File: src/rtl/des_key_sched.sv
// DES key-schedule generator: expands a 64-bit key into the sixteen 48-bit
// round subkeys, presenting one per valid/ready handshake. Encrypt order
// rotates C/D left (K1..K16); decrypt order rotates right (K16..K1), so the
// round engine never needs all sixteen subkeys stored at once.
module des_key_sched (
    input  logic        clk,
    input  logic        rst,
    input  logic        start,
    input  logic        decrypt,
    input  logic [63:0] key,
    output logic [47:0] subkey,
    output logic        subkey_valid,
    input  logic        subkey_ready,
    output logic [3:0]  round_idx,
    output logic        busy,
    output logic        done
);

    localparam logic [0:0] ST_IDLE = 1'b0;
    localparam logic [0:0] ST_RUN  = 1'b1;

    // Permuted choice 1: DES key bit numbers (1 = key[63]), first entry is C bit 1.
    localparam logic [56*8-1:0] PC1_TAB = {
        8'd57, 8'd49, 8'd41, 8'd33, 8'd25, 8'd17, 8'd9,
        8'd1,  8'd58, 8'd50, 8'd42, 8'd34, 8'd26, 8'd18,
        8'd10, 8'd2,  8'd59, 8'd51, 8'd43, 8'd35, 8'd27,
        8'd19, 8'd11, 8'd3,  8'd60, 8'd52, 8'd44, 8'd36,
        8'd63, 8'd55, 8'd47, 8'd39, 8'd31, 8'd23, 8'd15,
        8'd7,  8'd62, 8'd54, 8'd46, 8'd38, 8'd30, 8'd22,
        8'd14, 8'd6,  8'd61, 8'd53, 8'd45, 8'd37, 8'd29,
        8'd21, 8'd13, 8'd5,  8'd28, 8'd20, 8'd12, 8'd4
    };

    // Permuted choice 2: bit numbers into the 56-bit {C,D} (1 = C bit 1).
    localparam logic [48*8-1:0] PC2_TAB = {
        8'd14, 8'd17, 8'd11, 8'd24, 8'd1,  8'd5,
        8'd3,  8'd28, 8'd15, 8'd6,  8'd21, 8'd10,
        8'd23, 8'd19, 8'd12, 8'd4,  8'd26, 8'd8,
        8'd16, 8'd7,  8'd27, 8'd20, 8'd13, 8'd2,
        8'd41, 8'd52, 8'd31, 8'd37, 8'd47, 8'd55,
        8'd30, 8'd40, 8'd51, 8'd45, 8'd33, 8'd48,
        8'd44, 8'd49, 8'd39, 8'd56, 8'd34, 8'd53,
        8'd46, 8'd42, 8'd50, 8'd36, 8'd29, 8'd32
    };

    logic [0:0]  state_q, state_d;
    logic [27:0] c_q, c_d;
    logic [27:0] d_q, d_d;
    logic        dec_q, dec_d;
    logic [3:0]  idx_q, idx_d;
    logic        done_q, done_d;

    logic [55:0] pc1_key;
    logic [55:0] cd;
    logic [7:0]  key_parity_unused;
    logic        handshake;
    logic        shift_two;

    // PC-1 is pure wiring from the key input.
    genvar gi;
    generate
        for (gi = 0; gi < 56; gi++) begin : g_pc1
            localparam int SRC = 64 - int'(PC1_TAB[(55 - gi) * 8 +: 8]);
            assign pc1_key[55 - gi] = key[SRC];
        end
        // Parity bits (DES bits 8,16,..,64) take no part in the schedule.
        for (gi = 0; gi < 8; gi++) begin : g_parity
            assign key_parity_unused[gi] = key[8 * gi];
        end
    endgenerate

    // PC-2 is taken combinationally from the C/D registers, so the subkey
    // is stable for as long as C/D hold during a stall.
    assign cd = {c_q, d_q};
    generate
        for (gi = 0; gi < 48; gi++) begin : g_pc2
            localparam int SRC = 56 - int'(PC2_TAB[(47 - gi) * 8 +: 8]);
            assign subkey[47 - gi] = cd[SRC];
        end
    endgenerate

    function automatic logic [27:0] rot_l(input logic [27:0] v, input logic two);
        return two ? {v[25:0], v[27:26]} : {v[26:0], v[27]};
    endfunction

    function automatic logic [27:0] rot_r(input logic [27:0] v, input logic two);
        return two ? {v[1:0], v[27:2]} : {v[0], v[27:1]};
    endfunction

    assign handshake = (state_q == ST_RUN) && subkey_ready;
    // Single-bit rotations fall on the handshakes leading to K2, K9, K16 when
    // encrypting; the decrypt sequence mirrors the same three handshakes.
    assign shift_two = !((idx_q == 4'd0) || (idx_q == 4'd7) || (idx_q == 4'd14));

    // Next-state logic: load on start in IDLE, rotate on each accepted subkey.
    always_comb begin
        state_d = state_q;
        c_d     = c_q;
        d_d     = d_q;
        dec_d   = dec_q;
        idx_d   = idx_q;
        done_d  = 1'b0;
        case (state_q)
            ST_IDLE: begin
                if (start) begin
                    state_d = ST_RUN;
                    dec_d   = decrypt;
                    idx_d   = 4'd0;
                    // C16/D16 equal C0/D0, so decrypt starts from the raw halves.
                    if (decrypt) begin
                        c_d = pc1_key[55:28];
                        d_d = pc1_key[27:0];
                    end else begin
                        c_d = rot_l(pc1_key[55:28], 1'b0);
                        d_d = rot_l(pc1_key[27:0], 1'b0);
                    end
                end
            end
            default: begin
                if (handshake) begin
                    if (idx_q == 4'd15) begin
                        state_d = ST_IDLE;
                        idx_d   = 4'd0;
                        done_d  = 1'b1;
                    end else begin
                        idx_d = idx_q + 4'd1;
                        c_d   = dec_q ? rot_r(c_q, shift_two) : rot_l(c_q, shift_two);
                        d_d   = dec_q ? rot_r(d_q, shift_two) : rot_l(d_q, shift_two);
                    end
                end
            end
        endcase
    end

    // State registers with synchronous reset taking priority over everything.
    always_ff @(posedge clk) begin
        if (rst) begin
            state_q <= ST_IDLE;
            c_q     <= '0;
            d_q     <= '0;
            dec_q   <= 1'b0;
            idx_q   <= '0;
            done_q  <= 1'b0;
        end else begin
            state_q <= state_d;
            c_q     <= c_d;
            d_q     <= d_d;
            dec_q   <= dec_d;
            idx_q   <= idx_d;
            done_q  <= done_d;
        end
    end

    assign subkey_valid = (state_q == ST_RUN);
    assign busy         = (state_q == ST_RUN);
    assign round_idx    = idx_q;
    assign done         = done_q;

endmodule

File: config.mk
export PLATFORM = asap7
export DESIGN_NAME = des_key_sched
export DESIGN_NICKNAME = d
export VERILOG_FILES = /design/src/rtl/des_key_sched.sv
export SDC_FILE = /design/constraint.sdc
export NUM_CORES = 1
export LEC_CHECK = 0
export BUFFER_PORTS_ARGS = -buffer_cell BUFx2_ASAP7_75t_R
export CAP_MARGIN = 0
export CORE_MARGIN = 2.5
export CORE_UTILIZATION = 56
export CORNER = TC
export CTS_BUF_LIST = BUFx8_ASAP7_75t_R
export DETAILED_ROUTE_END_ITERATION = 10
export GPL_TIMING_DRIVEN = 1
export PLACE_DENSITY = 0.89
export SLEW_MARGIN = 15
export SYNTH_ARGS = -nofsm -noshare
export SYNTH_HDL_FRONTEND = slang
export SYNTH_SLANG_ARGS = --single-unit
File: constraint.sdc
# times in ps, capacitances in fF
create_clock -name clk -period 430 [get_ports clk]
set_input_delay 86 -clock clk [delete_from_list [all_inputs] [get_ports clk]]
set_output_delay 86 -clock clk [all_outputs]
set_load 2 [all_outputs]
======== Word level (Yosys, flattened, before mapping) ========
Cells that the tools add are included.
word-level totals
  input port bits ......................... 69
  register bits after elaboration ......... 63
  logic and storage cells ................. 48
cells by class
  $add $sub $neg .......................... 1
  mux-type cells .......................... 25
  bitwise operators ....................... 2
  reductions and logical operators ........ 9
  eq/ne operators ......................... 5
operators with widths
  cell                                            number
  two-way mux 28 bit                              16
  two-way mux 4 bit                               4
  == test 4 bit (second input constant)           2
  two-way mux 1 bit                               5
  adder 4 x 1 -> 4 bit (second input constant)    1
  == test 4 x 3 -> 1 bit (second input constant)  1
  logical NOT 4 bit                               1
  AND reduction 2 bit                             2
  AND reduction 3 bit                             1
  OR reduction 3 bit                              1
  logical OR 1 bit                                2
  != test 2 x 1 -> 1 bit (second input constant)  1
  != test 2 bit (second input constant)           1
  inverter 1 bit                                  2
  nonzero test 2 bit                              1
  logical AND 1 bit                               1

======== Logic depth before layout (Yosys ltp) ========
Gate-level depths: netlist of the first run.
  word-level depth ........................ 8
  mapped depth ............................ 8
  mapped depth without buffers ............ 5

======== Worst setup path after synthesis of the first run ========
OpenSTA, ideal clock, no wires.
  path kind ............................... register to register
  start ................................... register idx_q[1] (netlist: round_idx[1])
  end ..................................... register c_q[1]
  data arrival time ....................... 267.2 ps
  stages on the path, launching flop included .. 9
  buffers on the path ..................... 3
  data required time ...................... 412.2 ps
  setup slack ............................. 145.1 ps
  clock period less this slack ............ 284.9 ps
  cell sequence ........................... DFFHQNx1 BUFx6f AND4x2 AOI21x1 BUFx3 BUFx3 OA211x2 AOI211x1 OA21x2
between the ends
  longest elaborated chain between the ends .. 8
  elaborated cells between the ends (all ways) .. 14
  those cells by class .................... 4 x eq/ne; 6 x mux; 4 x reduce/logical
ends and longest elaborated chain
  what                                                                RTL line  text
  from (decl)                                                         50        logic [3:0] idx_q, idx_d;
  from (signal assigned)                                              149       idx_q <= idx_d;
  == test 4 x 3 -> 1 bit / logical NOT 4 bit (equally long branches)  93        assign shift_two = !((idx_q == 4'd0) || (idx_q == 4'd7) || (idx_q == 4'd14));
  logical OR 1 bit (2 in a row)                                       93
  two-way mux 28 bit, on equally long branches                        83, 87
  two-way mux 28 bit                                                  127       c_d = dec_q ? rot_r(c_q, shift_two) : rot_l(c_q, shift_two);
  two-way mux 28 bit                                                  121       if (idx_q == 4'd15) begin
  two-way mux 28 bit                                                  120       if (handshake) begin
  two-way mux 28 bit                                                  103       case (state_q)
  to (signal assigned)                                                139       c_q <= '0;
  to (signal assigned)                                                146       c_q <= c_d;
  to (decl)                                                           47        logic [27:0] c_q, c_d;
Parallel ways exist; a longest one is shown, timed or not. The select of a mux whose other input is x is not followed.
A chain may end at the register's enable or synchronous reset.

======== Final worst setup path of the first run ========
  start ................................... register idx_q[0] (netlist: round_idx[0])
  end ..................................... register c_q[8]
Same word-level chain as after synthesis.

==> results, run 1 <==
- The total internal power is 0.374 mW.
- The height of the die is 17.9 µm.
- Summing all placed instances gives a cell area of approximately 96 µm².
- The number of failing setup endpoints in the final timing report is 0.
- The nature of the critical path endpoint is a flop.
- The top cell types in the final layout, fill and taps aside, are 115 x BUFx2, 87 x AO21x1, 63 x INVx1.
- Synthesis inferred between 60 and 70 register bits.
- The instance count on the critical path is 6.
- Clock tree synthesis found a total of between 60 and 70 sinks.
- The number of nets with antenna violations after routing is 0.
- The growth of design area from synthesis to finish is 5.10%.
- The CTS root buffer is BUFx8.
- The number of cells on the worst reg-to-reg path is 6.
- The kind of cell adding the most delay to the critical path is compound AO/OA/AOI/OAI gates.
- At the worst endpoint, the arrival time is 409 ps.
- The number of distinct library cells after synthesis is 30.
- The net switching power is 0.213 mW.
- The per-cell via count in the routed design is roughly 8.4.
- The post-route netlist has about two fifths of its cells at a drive strength greater than 1.
- In this run the mean area of a mapped cell was about 0.12 µm².
- The type of element launching the critical path is a flop.
- The standard-cell row count is 47.
- In this run the deepest clock path goes through 2 buffers.
- For the final database, setup skew stands at 4.29 ps.
- TritonCTS built the clock tree.
- The initial utilization of the core area, before any placement, comes to 57.1%.
- The top fanout value on the critical path is 25.
- At the end of routability-driven placement, the weighted congestion stood at between 0.5 and 0.6.
- The floorplan die width is between 15 and 20 µm.
- The detailed router finished its first iteration with around 300 violations.
- The flow ran to the end, and the final reports show no timing, DRC or antenna violations.
- The iteration count of the initial detailed-routing pass is 4.
- During I/O placement, the number of pins put on the boundary was 124.
- The final count of hold timing violations is 0.
- The synthesized cell area is between 90 and 100 µm².
- The areal power density over the cells is around 6000 nW/µm².
- After detailed routing, the number of remaining DRC violations is 0.
- The via total after detailed routing is 7483.
- The clock network is responsible for between 20% and 30% of the overall power.
- The master of the slowest instance on the critical path is DFFHQNx1.
- After technology mapping, the gate count stands at slightly below 800.
- The switching fraction of total power is between 30% and 40%.
- In this run, post-CTS hold repair placed 0 buffers.
- Setup repair after global routing left no endpoint under its margin.
- The detailed-route wire length is ~2.2 mm.
- The post-CTS setup repair buffer count is 0.
- The maximum number of pins on one net before global-route repair is 74.
- The combinational fraction of design power is about 38%.
- Sequential elements use 19.7% of the synthesized area.
- Setup total negative slack on the finished layout was measured at 0 ps.
- The measured slew at the worst slew-check pin is about 170 ps.
- The max-slew headroom at the worst pin is 45.4%.
- The count of pins over their slew limit came to 0.
- The via count of the first global-routing pass is about 6.7k.
- The port buffer count is about 120.
- The warning count from the yosys run is 1.
- Traced cell by cell, the critical path runs through XOR2x2 -> AO21x2 -> BUFx6f -> AO21x1 -> AO221x1 -> AOI221x1.
- The final period demand of the worst path is between 300 and 400 ps.
- The post-layout instance area is around 98 µm².
- The final layout contains 862 nets.
- The total leakage power is 76.4 nW.
- Hold timing on the final database bottoms out at a slack of 66.4 ps.
- In this run, flip-flops and latches consume 37.2% of the power.
- The core region is 163 µm².
- Dividing the detail-routed wire length by the instance count gives 2.47 µm.
- The number of nets in the synthesized netlist is around 850.
- The number of gates resized after CTS was 0.
- In this run, placement finished with an instance count of between 800 and 900.
- Static timing analysis puts the maximum clock frequency at 2.73 GHz.
- The floorplan step defined a die boundary enclosing between 300 and 400 µm².
- The clock insertion delay at the later pin of the skew report is around 56 ps.
- Counting instances, the worst hold path has a depth of 1.
- For this run, the slowest stage of the critical path takes 78 ps.
- Total power for the finished layout comes to between 0.5 and 0.6 mW.
- Dividing the final minimum period by the clock period gives roughly 85%.
- After clock tree synthesis, the clock-pin slew on the worst setup and hold paths is 17 ps.
- Leaving out fill and tap cells, the most frequent cell in the layout is BUFx2.
- The worst setup path is of the reg -> reg kind.
- The combined buffer and inverter count along the critical path is 1.
- IR analysis of the VDD net gives a maximum drop of about 1.8 mV.
- After global routing the overflow that remains totals 0.
- The global router's overall resource usage is 8.04%.
- The class of the tightest hold or removal check is reg -> reg.
- The number of diodes is 0.
- Data on the critical path is required at its endpoint by between 400 and 500 ps.
- The maximum level of the CTS H-tree is 3.
- Max-cap violations in this run came to 0.
- The HPWL after detailed placement is 1.57 mm.
- The count of cells in the finished layout, fillers not included, comes to a little under 900.
- Counting the buffers created by CTS gives 9.
- The first global-routing pass estimated ~3.4 mm of wire.
-- power by group through the flow --
| stage | Clock [mW] | Sequential [mW] | Combinational [mW] |
|---|---|---|---|
| final | 0.149 | 0.218 | 0.220 |
| after global routing | 0.155 | 0.219 | 0.231 |
| after CTS | 0.150 | 0.218 | 0.220 |
| after detailed placement | 0 | 0.223 | 0.219 |
| after global placement | 0 | 0.223 | 0.218 |
| after floorplan | 0 | 0.219 | 0.197 |
-- cell usage after synthesis --
cell type / number / area share [%]
OAI21x1: 3 / 0.38
BUFx2: 115 / 9.0
AO21x1: 87 / 8.2
AND2x2: 57 / 5.4
BUFx6f: 7 / 1.1
BUFx4f: 3 / 0.38
BUFx3: 10 / 0.94
AO211x2: 16 / 4.0
OR5x1: 1 / 0.13
AOI21x1: 51 / 6.4
OA211x2: 32 / 4.0
AO32x1: 4 / 0.50
NOR2x1: 8 / 0.75
OR2x2: 5 / 0.47
OA21x2: 45 / 4.9
INVx1: 64 / 3.0
OR3x1: 15 / 1.4
AND3x1: 35 / 3.3
AND4x2: 1 / 0.13
XOR2x2: 2 / 0.34
AOI221x1: 47 / 10
NAND2x1: 36 / 3.4
INVx2: 1 / 0.063
AO33x2: 2 / 0.31
AOI211x1: 27 / 5.1
AO21x2: 1 / 0.11
DFFHQNx1: 63 / 20
AO221x1: 29 / 4.5
OR4x1: 15 / 1.6
NAND3x1: 1 / 0.17
-- cell families (layout without fill, tap and decap cells) --
group | Yosys count | after routing | share of synthesized area [%]
DFF | 63 | 63 | 19.7
buffers and inverters | 200 | 215 | 14.5
xor gates and xnor gates | 2 | 2 | 0.344
AOI/OAI and AO/OA | 344 | 344 | 48.7
and+or+nand+nor | 174 | 174 | 16.7
-- metrics by stage --
stage | setup WS (ps) | util [%]
after floorplan | 145 | -
after global placement | 73.3 | 58.8
after detailed placement | 70.1 | 58.8
after CTS | 71.0 | 60.0
after global routing | 55.4 | 60.0
final | 64.0 | 60.0
-- worst paths after layout --
check | from | to | slack [ps]
worst min-delay path | c_q[26] | c_q[26] | 66
worst min register to register | c_q[26] | c_q[26] | 66
worst max-delay path | round_idx[0] | c_q[8] | 64
worst max register to register | round_idx[0] | c_q[8] | 64
-- flip-flops by register name, indices dropped and copies added, names as in the netlist --
signal / count
d_q: 28
round_idx: 4
dec_q: 1
done: 1
busy: 1
c_q: 28
-- area by class of cell --
cell class,instances,area (µm²)
well taps,94,2.74
fillers,847,65.2
repair buffers,134,10.5
flip-flops and latches,63,18.4
multi-input cells,520,61.3
clock inverters,7,0.481
clock buffers,9,1.57
inverters,65,2.89
-- routing by layer --
layer / routed length (µm) / GRT usage [%]
M7: 0 / 0
M6: 0 / 0
M5: 118 / 2.91
M4: 297 / 3.91
M3: 1060 / 15.7
M2: 727 / 16.6
-- worst register-to-register path, stage by stage, from the launching register on --
cell      delay (ps)
DFFHQNx1          78
XOR2x2            75
AO21x2            74
BUFx6f            50
AO21x1            30
AO221x1           30
AOI221x1          19
(Power assumes the default switching activity.)
==> inputs of run 2 (changes only) <==
--- a/config.mk
+++ b/config.mk
@@ -13,7 +13,7 @@
 export CTS_BUF_LIST = BUFx8_ASAP7_75t_R
 export DETAILED_ROUTE_END_ITERATION = 10
 export GPL_TIMING_DRIVEN = 1
-export PLACE_DENSITY = 0.89
+export PLACE_DENSITY = 0.9
 export SLEW_MARGIN = 15
 export SYNTH_ARGS = -nofsm -noshare
 export SYNTH_HDL_FRONTEND = slang
==> run 2 against run 1 <==
Net effect: clock skew is 1.4 ps lower; maximum frequency hardly changed; power is 1.9% higher; die area stayed put; non-clock buffer count is 3 lower; critical path depth stayed put; largest power group unchanged; cell area hardly changed; worst hold slack worse by 0.47 ps.
==> results, run 2 (synthesized netlist as in run 1, its figures left out) <==
- The run finished with clean final reports.
- The pre-antenna-repair detailed-routing pass consisted of 4 iterations.
- At the end of the flow the core is filled with cells to about three fifths.
- Summed over all layers, the routed wires come to 2.22 mm.
- The standard-cell row count is 47.
- The maximum number of buffers from clock root to sink is 2.
- The number of cells on the worst hold path is 1.
- The height of the die is about 18 µm.
- The via count of the first global-routing pass is around 6.6k.
- Once routing completed, OpenROAD measured the worst setup slack at between 60 and 70 ps.
- 124 I/O pins were placed.
- The kind of cell adding the most delay to the critical path is compound AO/OA/AOI/OAI gates.
- The top fanout value on the critical path is 30.
- In the layout the commonest cells are 115 x BUFx2, 87 x AO21x1, 65 x INVx1.
- The number of DRC markers in iteration 0 is between 200 and 300.
- The number of buffers inserted for hold repair after clock tree synthesis is 0.
- After detailed routing, the average wire length per cell comes to 2.49 µm.
- The clock buffer count from CTS is 9.
- After clock tree synthesis, the setup repair step added 0 buffers.
- The startpoint identified for the worst register-to-register timing path is round_idx[0].
- The total grt overflow is 0.
- The type of element launching the critical path is a flop.
- Detailed placement finished with a half-perimeter wire length of ~1.6 mm.
- The final count of hold timing violations is 0.
- The class of the tightest hold or removal check is reg -> reg.
- The cell sitting at the root of the clock tree is a BUFx8.
- The congestion estimate from routability-driven global placement came to about 0.56.
- The worst endpoint required time is about 470 ps.
- The measured slew at the worst slew-check pin is 302 ps.
- Entering global routing, the biggest net connects 100 pins.
- The global router's overall resource usage is ~8.1%.
- The setup path with the least slack is of type reg -> reg.
- The startpoint identified for the worst hold timing path is c_q[26].
- VDD sags by at most 2.12 mV.
- The worst hold slack after final layout is 66.0 ps.
- The clock insertion delay at the later pin of the skew report is around 54 ps.
- Setup repair after global routing left no endpoint under its margin.
- The worst clock skew is around 2.8 ps.
- TritonCTS built the clock tree.
- Once the clock tree was built, the resizer swapped 0 gates to a different size.
- Compared with the post-synthesis result, the final layout area differs by 5.07%.
- The worst setup path is captured at a flop.
- The net total in the final layout is around 860.
- Measured along the x axis, the die boundary spans approximately 18 µm.
- Dividing total power by cell area gives a power density of slightly above 6000 nW/µm².
- Measured against its own limit, the worst slew margin works out to 5.52%.
- The reported max-cap violation count is 0.
- The region available for standard cell placement spans ~160 µm².
- The number of nets with antenna violations after routing is 0.
- The final period demand of the worst path is roughly 370 ps.
- The first-pass GRT wire length is around 3.4 mm.
- The floorplan step defined a die boundary enclosing 320 µm².
- The master of the slowest instance on the critical path is DFFHQNx1.
- The maximum level of the CTS H-tree is 3.
- The number of failing setup endpoints in the final timing report is 0.
- The endpoint arrival time on the critical path is approximately 400 ps.
- The port buffer count is between 100 and 150.
- The count of pins over their slew limit is 0.
- Tracing the worst setup path back leads to its startpoint at round_idx[0].
- The clock-pin slew on the worst setup and hold paths is about 15 ps.
- The repair_antennas step left the layout with diodes totalling 0.
- Walking the worst path, the cells encountered are XOR2x2 -> BUFx3 -> AOI211x1 -> AO21x1 -> AO221x1 -> AOI221x1.
- Leaving out fill and tap cells, the most frequent cell in the layout is BUFx2.
- In this design, the stage delay of the slowest critical-path cell is 78 ps.
- In this run the static leakage power is 76.4 nW.
- Static timing analysis puts the maximum clock frequency at between 2 and 3 GHz.
- The number of cells on the worst reg-to-reg path is 6.
- The share of post-route cells with drive strength above 1 is around two fifths.
- Summing over every cut layer, the via total after detailed routing is around 7.4k.
- The setup TNS is 0 ps.
- For this configuration, the core starts out at a cell density of a little under three fifths.
- The instance count on the critical path is 6.
- The detailed-route DRC error count is 0.
- The part of the cycle the worst path needs is approximately 85%.
- The pre-CTS setup slack is roughly 75 ps.
- The clock sink total is 63.
- The per-cell via count in the routed design is ~8.3.
- The combined buffer and inverter count along the critical path is 1.
## run 2: cell types whose count changed in the layout (fill, tap and decap cells not counted), sizes merged
cell / delta
INV: -4
## run 2: power breakdown
group / switching [mW] / total [mW] / internal (mW) / leakage [nW]
Sequential: 0.0226 / 0.219 / 0.197 / 14.4
Combinational: 0.118 / 0.220 / 0.102 / 59.0
Clock: 0.0645 / 0.160 / 0.0952 / 2.94
## run 2: layer usage
metal  routed length [µm]  track usage, %  share of wire (%)  vias up
M7                      0               0                  0        -
M6                      0               0                  0        0
M5                    114            2.79                5.1        2
M4                    288            3.84                 13       92
M3                   1080            15.8                 49      563
M2                    733            17.1                 33     3913
M1                      -               -                  -     2836
## run 2: area by class of cell
cell class / count / area [µm²]
Inverter: 65 / 2.89
Sequential cell: 63 / 18.4
Fill cell: 838 / 65.2
Clock inverter: 3 / 0.131
Clock buffer: 12 / 2.10
Timing Repair Buffer: 131 / 10.3
Multi-Input combinational cell: 520 / 61.3
Tap cell: 94 / 2.74
## run 2: final timing paths
| path | slack (ps) | endpoint |
|---|---|---|
| worst min-delay path | 66 | c_q[26] |
| worst max-delay path | 64 | d_q[15] |
| worst min register to register | 66 | c_q[26] |
| worst max register to register | 64 | d_q[15] |
## run 2: through the flow
| step | area [µm²] | instances | power (mW) |
|---|---|---|---|
| floorplan | 93.1 | 783 | 0.416 |
| global placement | 95.6 | 873 | 0.440 |
| detailed placement | 95.6 | 873 | 0.442 |
| CTS | 97.8 | 888 | 0.597 |
| global route | 97.8 | 888 | 0.615 |
| finish | 97.8 | 888 | 0.599 |
==> inputs of run 3 (changes only) <==
--- a/config.mk
+++ b/config.mk
@@ -8,12 +8,12 @@
 export BUFFER_PORTS_ARGS = -buffer_cell BUFx2_ASAP7_75t_R
 export CAP_MARGIN = 0
 export CORE_MARGIN = 2.5
-export CORE_UTILIZATION = 56
+export CORE_UTILIZATION = 64
 export CORNER = TC
 export CTS_BUF_LIST = BUFx8_ASAP7_75t_R
 export DETAILED_ROUTE_END_ITERATION = 10
 export GPL_TIMING_DRIVEN = 1
-export PLACE_DENSITY = 0.9
+export PLACE_DENSITY = 0.95
 export SLEW_MARGIN = 15
 export SYNTH_ARGS = -nofsm -noshare
 export SYNTH_HDL_FRONTEND = slang
==> run 3 against run 2 <==
Net effect: count of clock-buffer cells in the layout shrank 1; largest power group is now sequential cells; sequential share of layout area is essentially flat; clock skew is 1.7 ps higher; critical path depth rose by 1; register-to-register slack lost 15 ps; clock power fell by 4%; via count increased by 2.4%; first-iteration DRC count up 19%; worst hold slack improved by 1.4 ps; cell count is 0.45% lower; global-route usage grew 0.90 points.
==> results, run 3 (synthesized netlist as in run 1, its figures left out) <==
- The most repeated library cell on the critical path is BUFx3.
- The count of placed standard cells including taps is around 870.
- Of all nets on the critical path, the largest fanout is between 50 and 60.
- Leaving out fill and tap cells, the most frequent cell in the layout is BUFx2.
- The switching fraction of total power is a little over a third.
- The effective utilization at floorplan is between 60% and 70%.
- The detailed-route wire length is around 2.2 mm.
- STA classifies the critical path endpoint as a flop.
- The number of buffers inserted for hold repair after clock tree synthesis is 0.
- Measured along the x axis, the die boundary spans roughly 17 µm.
- The wire length the detailed router placed on M2 is between 600 and 700 µm.
- Cell internal power was estimated by the tool at 0.387 mW.
- The sum of M4 wire segment lengths after detailed routing is between 300 and 400 µm.
- The type of element launching the critical path is a flop.
- Summed over all cells, the static leakage comes to 76.2 nW.
- In the global route stage, overall resource usage came out at 9.00%.
- Data on the critical path is required at its endpoint by about 470 ps.
- The standard-cell row count is 43.
- The measured slew at the worst slew-check pin is 221 ps.
- The master of the slowest instance on the critical path is DFFHQNx1.
- The count of pins over their slew limit is 0.
- Using the TritonRoute via totals, the vias-per-cell ratio works out to roughly 8.6.
- The total grt overflow is 0.
- Registers take about 18 µm².
- Counting every sink on the clock net gives 63.
- The die outline area is around 290 µm².
- TritonCTS built the clock tree.
- The floorplan step defined a core boundary enclosing around 140 µm².
- The first global-routing pass estimated ~3.4 mm of wire.
- Setup repair after global routing left no endpoint under its margin.
- In this run the tool buffered the top-level ports with between 100 and 150 buffer cells.
- Registers are responsible for a little under two fifths of the overall power.
- The net switching power is 0.207 mW.
- Static timing analysis puts the maximum clock frequency at ~2.6 GHz.
- The die is ~17 µm tall.
- The fill cell instance count of the final layout is about 640.
- For the worst flop-to-flop path, the logic depth is 7.
- The number of resized instances in the post-cts repair step is 0.
- The clock period could shrink to 382 ps.
- Counting instances, the worst hold path has a depth of 1.
- The flow ran to the end, and the final reports show no timing, DRC or antenna violations.
- The critical path is of the reg -> reg type.
- For this design the ratio of total power to cell area is slightly above 6000 nW/µm².
- The reported max-cap violation count is 0.
- The average wire per cell in the routed design is 2.49 µm.
- The share of post-route cells with drive strength above 1 is around 40%.
- The via count of the first global-routing pass is 6881.
- The combinational fraction of design power is a little under two fifths.
- The maximum number of pins on one net before global-route repair is 72.
- The worst hold path belongs to the class reg -> reg.
- The CTS root buffer is BUFx8.
- The post-CTS setup repair buffer count is 0.
- At the later pin of the worst-skew pair, clock insertion delay measures 56 ps.
- The count of pins on the block boundary is around 120.
- The worst clock skew is 4.51 ps.
- The worst pin sits at a relative slew slack of a little under a third.
- The growth of design area from synthesis to finish is 4.84%.
- The routed wire length on M3 is around 1.1 mm.
- The worst vdd rail ir drop is approximately 2.8 mV.
- The number of diodes is 0.
- The final weighted congestion in routability-driven placement is between 0.5 and 0.6.
- The top cell types in the final layout, fill and taps aside, are 115 x BUFx2, 87 x AO21x1, 66 x INVx1.
- The clock network power share is a little over a quarter.
- The setup TNS is 0 ps.
- The number of failing setup endpoints in the final timing report is 0.
- Counting the buffers created by CTS gives 9.
- For the worst setup path, the data arrival time is 418 ps.
- The number of nets with antenna violations after routing is 0.
- The signal on the critical path passes through NOR2x1 -> BUFx3 -> AOI21x1 -> BUFx3 -> OA211x2 -> OR4x1 -> AOI221x1.
- The final critical path takes up between 80 and 90% of the cycle.
- The worst stage delay on the critical path is ~76 ps.
- The area of the multi-input gates is approximately 61 µm².
- The detailed-route DRC error count is 0.
- The first detailed-routing pass took 6 iterations.
- The via total after detailed routing is about 7.6k.
- The H-tree was split into 3 levels.
- The clock-pin slew on the worst setup and hold paths is 14 ps.
- At the end of the flow, the number of nets in the layout was between 800 and 900.
- The non-filler instance count after layout is 884.
- The final count of hold timing violations came to 0.
- The HPWL after detailed placement is around 1.6 mm.
- The first routing iteration left 343 violations.
- The maximum number of buffers from clock root to sink is 2.
run 3: cell count changes in the layout (fill, tap and decap cells not counted):
cell,before,now
BUFx8,12,11
INVx2,3,4
INVx1,65,66
BUFx6f,7,4
BUFx3,8,14
run 3: final timing paths:
| kind | start | end | slack [ps] |
|---|---|---|---|
| worst max-delay path | round_idx[1] | c_q[3] | 48 |
| worst min-delay path | c_q[0] | c_q[0] | 67 |
| worst max register to register | round_idx[1] | c_q[3] | 48 |
| worst min register to register | c_q[0] | c_q[0] | 67 |
run 3: per-stage QoR:
| stage | total power, mW | cell area [µm²] | setup WS, ps | hold WS (ps) | utilization, % |
|---|---|---|---|---|---|
| floorplan | 0.416 | 93.1 | 145 | 61.9 | - |
| global placement | 0.438 | 95.5 | 77.3 | 65.8 | 68.6 |
| detailed placement | 0.442 | 95.5 | 69.2 | 66.0 | 68.6 |
| CTS | 0.592 | 97.6 | 62.6 | 67.4 | 70.1 |
| global route | 0.610 | 97.6 | 45.1 | 69.2 | 70.1 |
| finish | 0.594 | 97.6 | 48.3 | 67.3 | 70.1 |
run 3: area by class of cell:
cell class / count / share of cell area [%]
clock inverters: 5 / 0.239
repair buffers: 134 / 10.6
inverters: 65 / 2.96
well taps: 86 / 2.57
flip-flops and latches: 63 / 18.9
multi-input cells: 520 / 62.8
clock buffers: 11 / 1.97
run 3: per-layer routing:
layer | vias to the layer above | part of all wire [%] | global-route usage (%)
M2 | 3989 | 31 | 18.5
M5 | 0 | 5.7 | 3.29
M1 | 2843 | - | -
M4 | 93 | 15 | 3.91
M7 | - | 0 | 0
M6 | 0 | 0 | 0
M3 | 659 | 48 | 18.0
run 3: critical path: cells and delay by family (launching register included):
family	cells	cell delay, ps
buf+inv	2	101
simple gates	2	64
compound gates	3	99
flops	1	76
run 3: power groups by stage:
stage	clock network [mW]	registers, mW	logic (mW)
global placement	0	0.224	0.214
finish	0.154	0.221	0.219
floorplan	0	0.219	0.197
detailed placement	0	0.225	0.217
global route	0.159	0.222	0.229
CTS	0.154	0.220	0.218
